`src/rtl/alu_seq_pkg.sv`:
```
// Shared types and helpers for the byte-serial adder sequencer.
package alu_seq_pkg;

  localparam int unsigned SLICE_W = 8;
  localparam int unsigned SUM_W   = 9;
  localparam int unsigned SEL_W   = 64;
  localparam int unsigned IDX_W   = 3;

  typedef enum logic [1:0] {
    IDLE = 2'd0,
    RUN  = 2'd1,
    DONE = 2'd2
  } state_e;

  // Returns byte idx of vec; operands up to SEL_W bits are zero-extended by the caller.
  function automatic logic [SLICE_W-1:0] byte_sel(input logic [SEL_W-1:0] vec,
                                                  input logic [IDX_W-1:0] idx);
    return vec[32'(idx) * SLICE_W +: SLICE_W];
  endfunction

endpackage

```
`src/rtl/alu_seq_flags.sv`:
```
// Zero and signed-overflow flags for the assembled result.
module alu_seq_flags #(
  parameter int unsigned WIDTH = 32
) (
  input  logic [WIDTH-1:0] result_i,
  input  logic             a_msb_i,
  input  logic             b_msb_i,
  output logic             zero_c_o,
  output logic             ovf_c_o
);

  always_comb begin
    zero_c_o = ~|result_i;
    ovf_c_o  = (a_msb_i == b_msb_i) && (result_i[WIDTH-1] != a_msb_i);
  end

endmodule

```
`src/rtl/alu_byte_serial_adder.sv`:
```
// Sequences a WIDTH-bit add/sub through an external 8-bit adder slice, one byte per cycle.
// Optional macro ALU_BYTE_SERIAL_ADC_EN adds cin_use for add-with-carry chains.
module alu_byte_serial_adder
  import alu_seq_pkg::*;
#(
  parameter int unsigned WIDTH = 32,
  parameter int unsigned SLICE = 8
) (
  input  logic             clk,
  input  logic             rst_n,
  input  logic             start,
  input  logic             sub,
`ifdef ALU_BYTE_SERIAL_ADC_EN
  input  logic             cin_use,
`endif
  input  logic [WIDTH-1:0] op_a,
  input  logic [WIDTH-1:0] op_b,
  output logic             busy,
  output logic             done,
  output logic [WIDTH-1:0] result,
  output logic             carry_out,
  output logic             overflow,
  output logic             zero,
  output logic [SUM_W-1:0] add_a,
  output logic [SUM_W-1:0] add_b,
  output logic             add_ci,
  input  logic [SUM_W-1:0] add_sum
);

  localparam int unsigned NSTEP  = WIDTH / SLICE;
  localparam int unsigned STEP_W = (NSTEP > 1) ? $clog2(NSTEP) : 1;
  localparam logic [STEP_W-1:0] LAST_STEP = STEP_W'(NSTEP - 1);

  state_e state_q, state_d;

  logic [WIDTH-1:0]  a_q, a_d;
  logic [WIDTH-1:0]  b_q, b_d;
  logic [WIDTH-1:0]  result_q, result_d;
  logic [WIDTH-1:0]  result_step;
  logic [STEP_W-1:0] step_q, step_d;
  logic              carry_q, carry_d;
  logic              cout_q, cout_d;
  logic              ovf_q, ovf_d;
  logic              zero_q, zero_d;
  logic              init_carry;
  logic              accept;
  logic              last_step;
  logic              zero_c, ovf_c;

  assign accept    = (state_q == IDLE) && start;
  assign last_step = (step_q == LAST_STEP);

  // Seed carry: subtract supplies the +1 of two's complement, ADC reuses the last carry.
  always_comb begin
`ifdef ALU_BYTE_SERIAL_ADC_EN
    init_carry = cin_use ? cout_q : sub;
`else
    init_carry = sub;
`endif
  end

  always_ff @(posedge clk or negedge rst_n) begin
    if (!rst_n) state_q <= IDLE;
    else        state_q <= state_d;
  end

  always_comb begin
    state_d = state_q;
    case (state_q)
      IDLE:    if (start) state_d = RUN;
      RUN:     if (last_step) state_d = DONE;
      DONE:    state_d = IDLE;
      default: state_d = IDLE;
    endcase
  end

  always_comb begin
    busy   = 1'b0;
    done   = 1'b0;
    add_a  = '0;
    add_b  = '0;
    add_ci = 1'b0;
    case (state_q)
      RUN: begin
        busy   = 1'b1;
        add_a  = {1'b0, byte_sel(SEL_W'(a_q), IDX_W'(step_q))};
        add_b  = {1'b0, byte_sel(SEL_W'(b_q), IDX_W'(step_q))};
        add_ci = carry_q;
      end
      DONE: begin
        busy = 1'b1;
        done = 1'b1;
      end
      default: ;
    endcase
  end

  // Result with the current step's byte merged in; flags see the final value on the DONE entry edge.
  always_comb begin
    result_step = result_q;
    result_step[32'(step_q) * SLICE_W +: SLICE_W] = add_sum[SLICE_W-1:0];
  end

  alu_seq_flags #(.WIDTH(WIDTH)) u_flags (
    .result_i (result_step),
    .a_msb_i  (a_q[WIDTH-1]),
    .b_msb_i  (b_q[WIDTH-1]),
    .zero_c_o (zero_c),
    .ovf_c_o  (ovf_c)
  );

  always_comb begin
    a_d      = a_q;
    b_d      = b_q;
    result_d = result_q;
    step_d   = step_q;
    carry_d  = carry_q;
    cout_d   = cout_q;
    ovf_d    = ovf_q;
    zero_d   = zero_q;
    if (accept) begin
      a_d     = op_a;
      b_d     = sub ? ~op_b : op_b;
      carry_d = init_carry;
      step_d  = '0;
    end else if (state_q == RUN) begin
      result_d = result_step;
      carry_d  = add_sum[SLICE_W];
      step_d   = step_q + 1'b1;
      if (last_step) begin
        cout_d = add_sum[SLICE_W];
        ovf_d  = ovf_c;
        zero_d = zero_c;
      end
    end
  end

  always_ff @(posedge clk or negedge rst_n) begin
    if (!rst_n) begin
      a_q      <= '0;
      b_q      <= '0;
      result_q <= '0;
      step_q   <= '0;
      carry_q  <= 1'b0;
      cout_q   <= 1'b0;
      ovf_q    <= 1'b0;
      zero_q   <= 1'b0;
    end else begin
      a_q      <= a_d;
      b_q      <= b_d;
      result_q <= result_d;
      step_q   <= step_d;
      carry_q  <= carry_d;
      cout_q   <= cout_d;
      ovf_q    <= ovf_d;
      zero_q   <= zero_d;
    end
  end

  assign result    = result_q;
  assign carry_out = cout_q;
  assign overflow  = ovf_q;
  assign zero      = zero_q;

endmodule

```
`config.mk`:
```
export PLATFORM = ihp-sg13g2
export DESIGN_NAME = alu_byte_serial_adder
export DESIGN_NICKNAME = d
export VERILOG_FILES = /design/src/rtl/alu_seq_pkg.sv /design/src/rtl/alu_seq_flags.sv /design/src/rtl/alu_byte_serial_adder.sv
export SDC_FILE = /design/constraint.sdc
export NUM_CORES = 1
export LEC_CHECK = 0
export BUFFER_PORTS_ARGS = -buffer_cell sg13g2_buf_2
export CAP_MARGIN = 20
export CORE_MARGIN = 20
export CORE_UTILIZATION = 41
export DETAILED_ROUTE_END_ITERATION = 6
export MAX_ROUTING_LAYER = Metal4
export SYNTH_ARGS = -nofsm -noshare
export SYNTH_HDL_FRONTEND = slang
export SYNTH_SLANG_ARGS = --single-unit
export TNS_END_PERCENT = 10
```
`constraint.sdc`:
```
create_clock -name clk -period 3.41 [get_ports clk]
set_input_delay 0.682 -clock clk [delete_from_list [all_inputs] [get_ports clk]]
set_output_delay 0.682 -clock clk [all_outputs]
set_load 0.1 [all_outputs]
```
==> flow_metrics.tcl, run 1 <==
set metrics [dict create \
    grt_setup_unrepaired "false" \
    via_count_of_the_first_global_routing_pass 3953 \
    ys_warn_count 1 \
    global_route_overflow 0 \
    routed-via-count 3509 \
    n_antenna_cell 0 \
    final_cell_count_no_fill 580 \
    final_cell_area_um2 11100 \
    pwr-share-seq 0.413 \
    violations "max-fanout violations" \
    post-synth-top-area-cell "sg13g2_dfrbpq_1" \
    register_clock_pin_slew_on_the_reported_worst_setup_and_hold_paths_ns 0.03 \
    dpl_cell_area_um2 10300 \
    pre_cts_ws_ns 1.31 \
    wp_data_required_ns 2.73 \
    setup-tns-final_ns 0 \
    status "complete, but fails checks" \
    cts_tree "done" \
    hold_viol_final 0 \
    count_of_input_and_output_buffers 130 \
    gr-usage-all-layers 0.0986 \
    total_standard_cell_area_after_synthesis_um2 9190 \
    synth_top_cells_by_area "sg13g2_dfrbpq_1 (55%), sg13g2_mux2_1 (14%), sg13g2_mux4_1 (6.6%), sg13g2_xnor2_1 (5.1%), sg13g2_nor2_1 (3.4%)" \
    net-switching-power_uw 2500 \
    drv_slew 0 \
    number_of_remaining_drc_errors 0 \
    layout_min_cycle_time_ns 2.24 \
    number_of_drc_violations_after_detailed_routing_iteration_0 124 \
    place.detailed.hpwl_um 14900 \
    logic_pwr_share 0.426 \
    die_w_um 190 \
    n_tap_cell 0 \
    route.detailed.vias_per_inst 6.05 \
    timing.critical_path.from_type "flip-flop" \
    cp_slowest_stage_delay_ns 0.38 \
    post-cts-setup-buffer-count 0 \
    crit_path_end_kind "output port" \
    total_buffers_and_inverters_traversed_by_the_critical_path 2 \
    start_util 0.428 \
    final_antenna_net_count 0 \
    fanout_violations 1 \
    clock_tree.buffer_depth 2 \
    cellLeakagePower_uw 0.729 \
    worst_tran_pin_value_ns 0.511 \
    timing.critical_path.arrival_ns 1.56 \
    maxSlewHeadroom 0.796 \
    finalWirelength_um 18900 \
    grt_antenna_before_repair 0 \
    synthDistinctLibCells 30 \
    timing.clock.skew_ns 0.00896 \
    core_region_area_um2 21400 \
    worstSkewPairLatency_ns 0.30 \
    drt-wirelength-per-cell_um 32.6 \
    global_route_wire_length_before_repair_um 29000 \
    fin_util 0.519 \
    drv_cap 0 \
    postLayoutSetupSlackWorst_ns 1.17 \
    powerDensity_nw_per_um2 593 \
    syn_avg_cell_area_um2 22.3 \
    ys_dominant_reg_cell "sg13g2_dfrbpq_1" \
    seq_area_frac_synth 0.555 \
    finish.net_count 651 \
    critical-path-slowest-cell "sg13g2_buf_1" \
    synth_seq_cells 104 \
    netSwitchingFraction 0.379 \
    synthesis.instances 412 \
    maximum_fanout_encountered_on_the_critical_timing_path 8 \
    finalCritPeriodShare 0.658 \
    drt-pass1-iter-count 4 \
    cts_inserted_buffers 17 \
    pin_count_of_the_biggest_net_entering_global_routing 17 \
    power.share.clock 0.161 \
    post-synth-top-area-fraction 0.555 \
    critical_path.top_delay_family "buffers and inverters" \
    clock.fmax_mhz 446 \
    post_cts_resize_count 0 \
    drive_above_1_share 0.259 \
    cts_stage_hold_buffer_count 0 \
    die_area_um2 36000 \
    critical_path_class "flip-flop to output port" \
    placed_cells_incl_taps 555 \
    cts-root-buf "sg13g2_buf_8" \
    i_o_pin_count 133 \
    fp-row-count 38 \
    finalSetupViolCount 0 \
    hp-class "flip-flop to flip-flop" \
    p_int_uw 4100 \
    peakVddDrop_v 0.0139 \
    syn_to_final_growth_pct 21.1 \
    fill_cells 1148 \
    globalplace.congestion 0.705 \
    crit_path_cell_trace "buf_1, mux4_1, and2_1, buf_2" \
    htreeDepth 4 \
    die-height_um 190 \
    cts.sink_count 104 \
]
## registers in the layout (all words and copies together) (netlist names)
signal,count
result,32
overflow,1
b_q,32
a_q,32
zero,1
carry_q,1
step_q,2
state_q,2
carry_out,1
## through the flow
step / power (uW) / hold WS, ns
2_1_floorplan: 5000 / 0.281
3_3_place_gp: 5530 / 0.295
3_5_place_dp: 5570 / 0.294
4_1_cts: 6660 / 0.306
5_1_grt: 6870 / 0.320
6_report: 6600 / 0.304
## routing by layer
layer | up-vias | routed length [um] | GRT usage
Metal1 | 1869 | - | -
Metal2 | 1610 | 10100 | 0.172
Metal3 | 30 | 8690 | 0.118
Metal4 | 0 | 92 | 0
Metal5 | - | 0 | -
## area by class of cell
type | instances | area (um2) | share of cell area
timing repair buffer | 179 | 1530 | 0.138
multi-input combinational | 266 | 3670 | 0.329
clock buffer | 17 | 749 | 0.0674
inverter | 4 | 21.8 | 0.00196
clock inverter | 8 | 43.5 | 0.00391
sequential | 104 | 5090 | 0.458
tie | 2 | 14.5 | 0.00130
## final timing paths
check | start | end | slack [ns] | cells past startpoint
max reg2reg | step_q[0]$_DFFE_PN0P_ | result[26]$_DFFE_PN0P_ | 1.52 | 6
max in group asynchronous | rst_n | a_q[21]$_DFFE_PN0P_ | 1.95 | 4
max | step_q[0]$_DFFE_PN0P_ | add_a[7] | 1.17 | 4
min in group asynchronous | rst_n | b_q[4]$_DFFE_PN0P_ | 0.65 | 1
min reg2reg | b_q[28]$_DFFE_PN0P_ | b_q[28]$_DFFE_PN0P_ | 0.30 | 2
min | b_q[28]$_DFFE_PN0P_ | b_q[28]$_DFFE_PN0P_ | 0.30 | 2
## cell usage in the layout, fill, tap and decap left out
| cell type | instances |
|---|---|
| sg13g2_a21o_1 | 3 |
| sg13g2_a21oi_1 | 33 |
| sg13g2_a221oi_1 | 1 |
| sg13g2_a22oi_1 | 6 |
| sg13g2_and2_1 | 18 |
| sg13g2_and3_2 | 1 |
| sg13g2_buf_1 | 49 |
| sg13g2_buf_16 | 16 |
| sg13g2_buf_2 | 130 |
| sg13g2_buf_8 | 1 |
| sg13g2_dfrbpq_1 | 104 |
| sg13g2_inv_1 | 12 |
| sg13g2_mux2_1 | 69 |
| sg13g2_mux4_1 | 16 |
| sg13g2_nand2_1 | 4 |
| sg13g2_nand2b_1 | 3 |
| sg13g2_nand3_1 | 1 |
| sg13g2_nand4_1 | 1 |
| sg13g2_nor2_1 | 43 |
| sg13g2_nor2b_1 | 2 |
| sg13g2_nor2b_2 | 1 |
| sg13g2_nor3_1 | 15 |
| sg13g2_nor4_1 | 6 |
| sg13g2_nor4_2 | 1 |
| sg13g2_o21ai_1 | 6 |
| sg13g2_or2_1 | 1 |
| sg13g2_or3_1 | 2 |
| sg13g2_or4_1 | 1 |
| sg13g2_tielo | 2 |
| sg13g2_xnor2_1 | 32 |
## cells by family after synthesis
family / after synthesis / share of synthesized area
XOR/XNOR: 32 / 0.0506
multiplexers: 85 / 0.203
other: 1 / 0.000790
buffers and inverters: 41 / 0.0456
flip-flops: 104 / 0.555
AO/OA/AOI/OAI: 49 / 0.0513
AND/OR/NAND/NOR: 100 / 0.0944
## cells in the mapped netlist, types with 3 or more instances
library cell,number
sg13g2_buf_2,14
sg13g2_buf_4,3
sg13g2_a22oi_1,6
sg13g2_nand2b_1,3
sg13g2_nor4_1,6
sg13g2_xnor2_1,32
sg13g2_nor2_1,43
sg13g2_a21o_1,3
sg13g2_dfrbpq_1,104
sg13g2_buf_8,5
sg13g2_buf_1,15
sg13g2_o21ai_1,6
sg13g2_a21oi_1,33
sg13g2_and2_1,18
sg13g2_mux2_1,69
sg13g2_inv_1,4
sg13g2_nand2_1,4
sg13g2_nor3_1,15
sg13g2_mux4_1,16
## power by group through the flow
stage,combinational [uW],sequential [uW],clock (uW)
6_report,2810,2720,1060
3_5_place_dp,2830,2740,0
5_1_grt,2960,2780,1120
3_3_place_gp,2810,2720,0
2_1_floorplan,1670,3320,0
4_1_cts,2840,2730,1080
## worst reg2reg max path: cells and delay by family, from the launching register on
| family | cells | stage delay, ns |
|---|---|---|
| buffers and inverters | 4 | 1.03 |
| flip-flops | 1 | 0.29 |
| multiplexers | 1 | 0.22 |
| AND/OR/NAND/NOR | 1 | 0.24 |
Power figures use the tool's default switching activity.
==> run 2, diff against run 1 <==
- PLACE_DENSITY: unset -> 0.67
- clock period: 3.41 -> 1.9 ns (I/O delays scaled with it)
==> run 2 against run 1 <==
The run still ends with max-fanout violations unresolved; clock skew is 0.0056 ns lower; critical path depth stayed put; flip-flop and latch count did not move; clock power grew 79%; wire length fell by 0.82%; register-to-register slack got worse by 1.1 ns; sequential share of layout area fell by 1.6 points; critical path type unchanged; critical endpoint is now add_b[0]; largest cell class unchanged.
==> flow_metrics.tcl, run 2 (synthesized netlist as in run 1, its figures left out) <==
set metrics [dict create \
    status "complete, but fails checks" \
    violations "max-fanout violations" \
    final_common_cell "sg13g2_buf_2" \
    worst_r2r_endpoint "result[23]$_DFFE_PN0P_" \
    gr-usage-all-layers 0.0988 \
    maxSlewHeadroom 0.796 \
    finalCritPeriodShare 0.933 \
    hold_path_depth 2 \
    die_w_um 190 \
    finalWirelength_um 18700 \
    critical_path_class "flip-flop to output port" \
    clock_tree.buffer_depth 2 \
    postLayoutSetupSlackWorst_ns 0.127 \
    pre_cts_ws_ns 0.380 \
    design_power_total_uw 12400 \
    r2r_slack_ns 0.38 \
    powerDensity_nw_per_um2 1080 \
    core_region_area_um2 21400 \
    drt-wirelength-per-cell_um 31.7 \
    count_of_input_and_output_buffers 130 \
    routed-via-count 3614 \
    peakVddDrop_v 0.0219 \
    min_to "a_q[3]$_DFFE_PN0P_" \
    crit_path_cell_trace "buf_4, mux4_1, and2_1, buf_16" \
    critical-path-slowest-cell "sg13g2_dfrbpq_1" \
    critical_r2r_launch "step_q[1]$_DFFE_PN0P_" \
    number_of_remaining_drc_errors 0 \
    setup-tns-final_ns 0 \
    final_antenna_net_count 0 \
    i_o_pin_count 133 \
    drive_above_1_share 0.259 \
    cts_inserted_buffers 17 \
    global_route_wire_length_before_repair_um 28800 \
    wp_data_required_ns 1.52 \
    number_of_drc_violations_after_detailed_routing_iteration_0 113 \
    crit_path_end_kind "output port" \
    globalplace.congestion 0.714 \
    n_antenna_cell 0 \
    global_route_overflow 0 \
    drt-pass1-iter-count 4 \
    maximum_fanout_encountered_on_the_critical_timing_path 8 \
    grt_setup_unrepaired "false" \
    route.detailed.vias_per_inst 6.12 \
    finish.net_count 662 \
    clock.fmax_mhz 564 \
    layout_min_cycle_time_ns 1.77 \
    final_cell_mix "sg13g2_buf_2 (123), sg13g2_dfrbpq_1 (104), sg13g2_mux2_1 (69)" \
    timing.critical_path.arrival_ns 1.39 \
    die-height_um 190 \
    fp-row-count 38 \
    hold_start "op_a[3]" \
    cts-root-buf "sg13g2_buf_8" \
    finalSetupViolCount 0 \
    die_area_um2 36000 \
    cp_slowest_stage_delay_ns 0.35 \
    timing.clock.skew_ns 0.00336 \
    hold_viol_final 0 \
    timing.reg2reg.worst_path_depth 4 \
    cts_stage_hold_buffer_count 0 \
    fanout_violations 1 \
    worstSkewPairLatency_ns 0.29 \
    grt_antenna_before_repair 0 \
    drv_slew 0 \
    start_util 0.428 \
    timing.critical_path.from_type "flip-flop" \
    htreeDepth 4 \
    cts_tree "done" \
    place.detailed.hpwl_um 15100 \
    hp-class "input pin to flip-flop" \
    worst_tran_pin_value_ns 0.513 \
    cts.sink_count 104 \
    pin_count_of_the_biggest_net_entering_global_routing 17 \
    syn_to_final_growth_pct 25.4 \
    via_count_of_the_first_global_routing_pass 4016 \
    cellLeakagePower_uw 0.708 \
    n_tap_cell 0 \
    register_clock_pin_slew_on_the_reported_worst_setup_and_hold_paths_ns 0.03 \
    drv_cap 0 \
]
-- run 2: cell types whose count changed in the layout (fill, tap and decap cells not counted), sizes merged --
cell | previous run | this run
buf | 196 | 207
-- run 2: layout make-up --
cell class / instances / area (um2)
Fill cell: 1165 / 9920
Sequential cell: 104 / 5090
Multi-Input combinational cell: 266 / 3670
Timing Repair Buffer: 190 / 1930
Clock buffer: 17 / 749
Clock inverter: 8 / 43.5
Inverter: 4 / 21.8
Tie cell: 2 / 14.5
-- run 2: power by group --
part           switching (uW)  internal (uW)  total (uW)
Clock                     631           1270        1900
Sequential                482           4420        4900
Combinational            3460           2150        5610
-- run 2: timing repair --
action | 4_1_cts | 5_1_grt
endpoints found under the setup margin | 0 | 2
setup buffers | 0 | 0
resized for setup | 0 | 1
endpoints found under the hold margin | 0 | 0
-- run 2: worst max-delay path, delay by kind of cell (launching register included) --
family | cells | cell delay (ns)
and+or+nand+nor | 1 | 0.12
DFF | 1 | 0.35
muxes | 1 | 0.26
buffers and inverters | 2 | 0.37
-- run 2: worst max-delay path by stage --
stage	from	endpoint	slack, ns	depth (start not counted)
detailed placement	step_q[1]$_DFFE_PN0P_	result[23]$_DFFE_PN0P_	0.38	4
global placement	step_q[0]$_DFFE_PN0P_	add_b[0]	0.41	4
CTS	step_q[0]$_DFFE_PN0P_	add_b[1]	0.05	4
finish	step_q[0]$_DFFE_PN0P_	add_b[0]	0.13	4
global route	state_q[0]$_DFFE_PN0P_	add_a[0]	0.03	5
floorplan	state_q[1]$_DFFE_PN0P_	busy	0.14	3
-- run 2: per-stage QoR --
stage	hold WS [ns]	area, um2	util	instances
after floorplan	0.281	9190	-	413
after global placement	0.297	10700	0.500	566
after detailed placement	0.299	10700	0.500	566
after CTS	0.256	11500	0.537	591
after global routing	0.251	11500	0.537	591
final	0.275	11500	0.537	591
-- run 2: routing by layer --
metal	global-route usage	up-vias	wire length [um]
Metal3	0.121	59	8920
Metal1	-	1894	-
Metal5	-	-	0
Metal4	0	0	297
Metal2	0.169	1661	9520
==> run 3, diff against run 2 <==
- CORE_ASPECT_RATIO: unset -> 0.8
- PLACE_DENSITY: 0.67 -> 0.66
- SYNTH_HIERARCHICAL: unset -> 1
==> run 3 against run 2 <==
The run still ends with max-fanout violations unresolved; sequential share of layout area decreased by 0.30 points; power decreased by 0.81%; sequential power increased by 1%; largest cell class unchanged; largest power group unchanged; highest routed layer unchanged.
==> flow_metrics.tcl, run 3 <==
set metrics [dict create \
    status "complete, but fails checks" \
    violations "max-fanout violations" \
    post-synth-top-area-fraction 0.514 \
    synth_most_common_cell "sg13g2_mux2_1" \
    final_antenna_net_count 0 \
    final_cell_mix "sg13g2_buf_2 (134), sg13g2_mux2_1 (126), sg13g2_dfrbpq_1 (104)" \
    finalCritPeriodShare 0.955 \
    timing.critical_path.from_type "flip-flop" \
    cp_slowest_stage_delay_ns 0.27 \
    crit_path_start "step_q[0]$_DFFE_PN0P_" \
    fp-row-count 36 \
    pin_count_of_the_biggest_net_entering_global_routing 17 \
    synthMuxAreaShare 0.302 \
    maxSlewHeadroom 0.834 \
    grt_antenna_before_repair 0 \
    cts_tree "done" \
    final_cell_area_um2 11600 \
    finalSetupViolCount 0 \
    finish.net_count 620 \
    min_to "a_q[6]$_DFFE_PN0P_" \
    ys_warn_count 4 \
    global_route_wire_length_before_repair_um 29500 \
    number_of_remaining_drc_errors 0 \
    cellLeakagePower_uw 0.837 \
    finalWirelength_um 19500 \
    synth_seq_cells 104 \
    final_cell_count_no_fill 549 \
    register_clock_pin_slew_on_the_reported_worst_setup_and_hold_paths_ns 0.03 \
    route.detailed.vias_per_inst 6.09 \
    worst_r2r_endpoint "zero$_DFFE_PN0P_" \
    hold_viol_final 0 \
    synthesis.instances 378 \
    syn_avg_cell_area_um2 26.2 \
    core_region_area_um2 23600 \
    die_w_um 214 \
    critical_path_class "flip-flop to output port" \
    post-cts-setup-buffer-count 0 \
    powerDensity_nw_per_um2 1060 \
    n_tap_cell 0 \
    hold_slack_ns 0.278 \
    maximum_fanout_encountered_on_the_critical_timing_path 8 \
    timing.reg2reg.worst_path_depth 7 \
    r2r_slack_ns 0.38 \
    final_common_cell "sg13g2_buf_2" \
    drt-pass1-iter-count 4 \
    start_util 0.420 \
    synth_top_cells_by_area "sg13g2_dfrbpq_1 (51%), sg13g2_mux2_1 (23%), sg13g2_mux4_1 (6.2%), sg13g2_xor2_1 (4.7%), sg13g2_buf_16 (3.2%)" \
    n_antenna_cell 0 \
    wp_data_required_ns 1.52 \
    globalplace.congestion 0.711 \
    hp-class "input pin to flip-flop" \
    crit_path_cell_trace "buf_4, buf_8, mux4_1, and2_1, buf_2" \
    htreeDepth 4 \
    layout_min_cycle_time_ns 1.82 \
    setup-tns-final_ns 0 \
    cts-root-buf "sg13g2_buf_8" \
    fill_cells 1300 \
    cts_inserted_buffers 17 \
    synth_xor_xnor_area_share 0.0469 \
    gr-usage-all-layers 0.0964 \
    drive_above_1_share 0.319 \
    fanout_violations 1 \
    synthDistinctLibCells 29 \
    drv_cap 0 \
    hold_start "op_a[6]" \
    dpl_cell_area_um2 10800 \
    global_route_overflow 0 \
    cts_stage_hold_buffer_count 0 \
    post-synth-top-area-cell "sg13g2_dfrbpq_1" \
    count_of_input_and_output_buffers 130 \
    via_count_of_the_first_global_routing_pass 3894 \
    drt-wirelength-per-cell_um 35.5 \
    total_standard_cell_area_after_synthesis_um2 9910 \
    cts.sink_count 104 \
    design_power_total_uw 12300 \
    seq_area_frac_synth 0.514 \
    grt_setup_unrepaired "false" \
    routed-via-count 3344 \
    place.detailed.hpwl_um 15400 \
    timing.critical_path.arrival_ns 1.44 \
    synth_simple_gate_area_frac 0.0577 \
    placed_cells_incl_taps 524 \
    number_of_drc_violations_after_detailed_routing_iteration_0 74 \
    largest_family_of_logic_cells_by_synthesized_area "multiplexers" \
    peakVddDrop_v 0.0166 \
    critical-path-slowest-cell "sg13g2_dfrbpq_1" \
    share_of_the_synthesized_area_in_compound_gates_ao_oa_aoi_oai 0.00713 \
    timing.clock.skew_ns 0.00289 \
    die-height_um 179 \
    critical_r2r_launch "step_q[1]$_DFFE_PN0P_" \
    syn_to_final_growth_pct 17.0 \
    crit_path_end_kind "output port" \
    worstSkewPairLatency_ns 0.29 \
    worst_tran_pin_value_ns 0.416 \
    clock_tree.buffer_depth 2 \
    drv_slew 0 \
    clock.fmax_mhz 551 \
    post_cts_resize_count 1 \
    i_o_pin_count 133 \
    die_area_um2 38300 \
    hold_path_depth 2 \
    ys_dominant_reg_cell "sg13g2_dfrbpq_1" \
    synthTopCellsByCount "sg13g2_mux2_1 (126), sg13g2_dfrbpq_1 (104), sg13g2_xor2_1 (32)" \
]
[run 3: kinds of logic after synthesis]
logic type,Yosys count
DFF,104
other,1
muxes,147
and+or+nand+nor,50
xor gates and xnor gates,32
buffers and inverters,37
AOI/OAI and AO/OA,7
[run 3: layout make-up]
type	count	area (um2)	share of cell area
sequential	104	5090	0.439
multi-input combinational	236	4100	0.354
timing repair buffer	182	1590	0.137
clock buffer	17	749	0.0646
clock inverter	8	43.5	0.00375
tie	2	14.5	0.00125
[run 3: routing by layer]
layer / wire, um / GRT usage / vias to the layer above / share of wire
Metal2: 10000 / 0.162 / 1559 / 0.52
Metal3: 9390 / 0.120 / 4 / 0.48
Metal1: - / - / 1781 / -
Metal5: 0 / - / - / 0
Metal4: 51 / 0 / 0 / 0.0026
[run 3: worst max-delay path by stage]
stage	cells after the start	endpoint	slack, ns
after floorplan	3	busy	0.09
after global placement	5	add_b[6]	0.36
after detailed placement	5	add_b[6]	0.33
after CTS	5	add_a[6]	0.05
after global routing	5	add_a[6]	0.009
final	5	add_a[6]	0.08
[run 3: per-stage QoR]
step           utilization  setup WS (ns)
3_3_place_gp         0.458          0.363
4_1_cts              0.492         0.0542
6_report             0.492         0.0849
5_1_grt              0.492        0.00911
2_1_floorplan            -         0.0868
3_5_place_dp         0.458          0.334
[run 3: worst max-delay path: cells and delay by family, from the launching register on]
family                 cells  cell delay [ns]
buffers and inverters      3             0.54
DFF                        1             0.27
muxes                      1             0.24
and+or+nand+nor            1             0.09
[run 3: power breakdown]
| group | switching (uW) | internal, uW |
|---|---|---|
| Clock | 630 | 1270 |
| Combinational | 3370 | 2080 |
| Sequential | 495 | 4460 |
| Total | 4490 | 7810 |
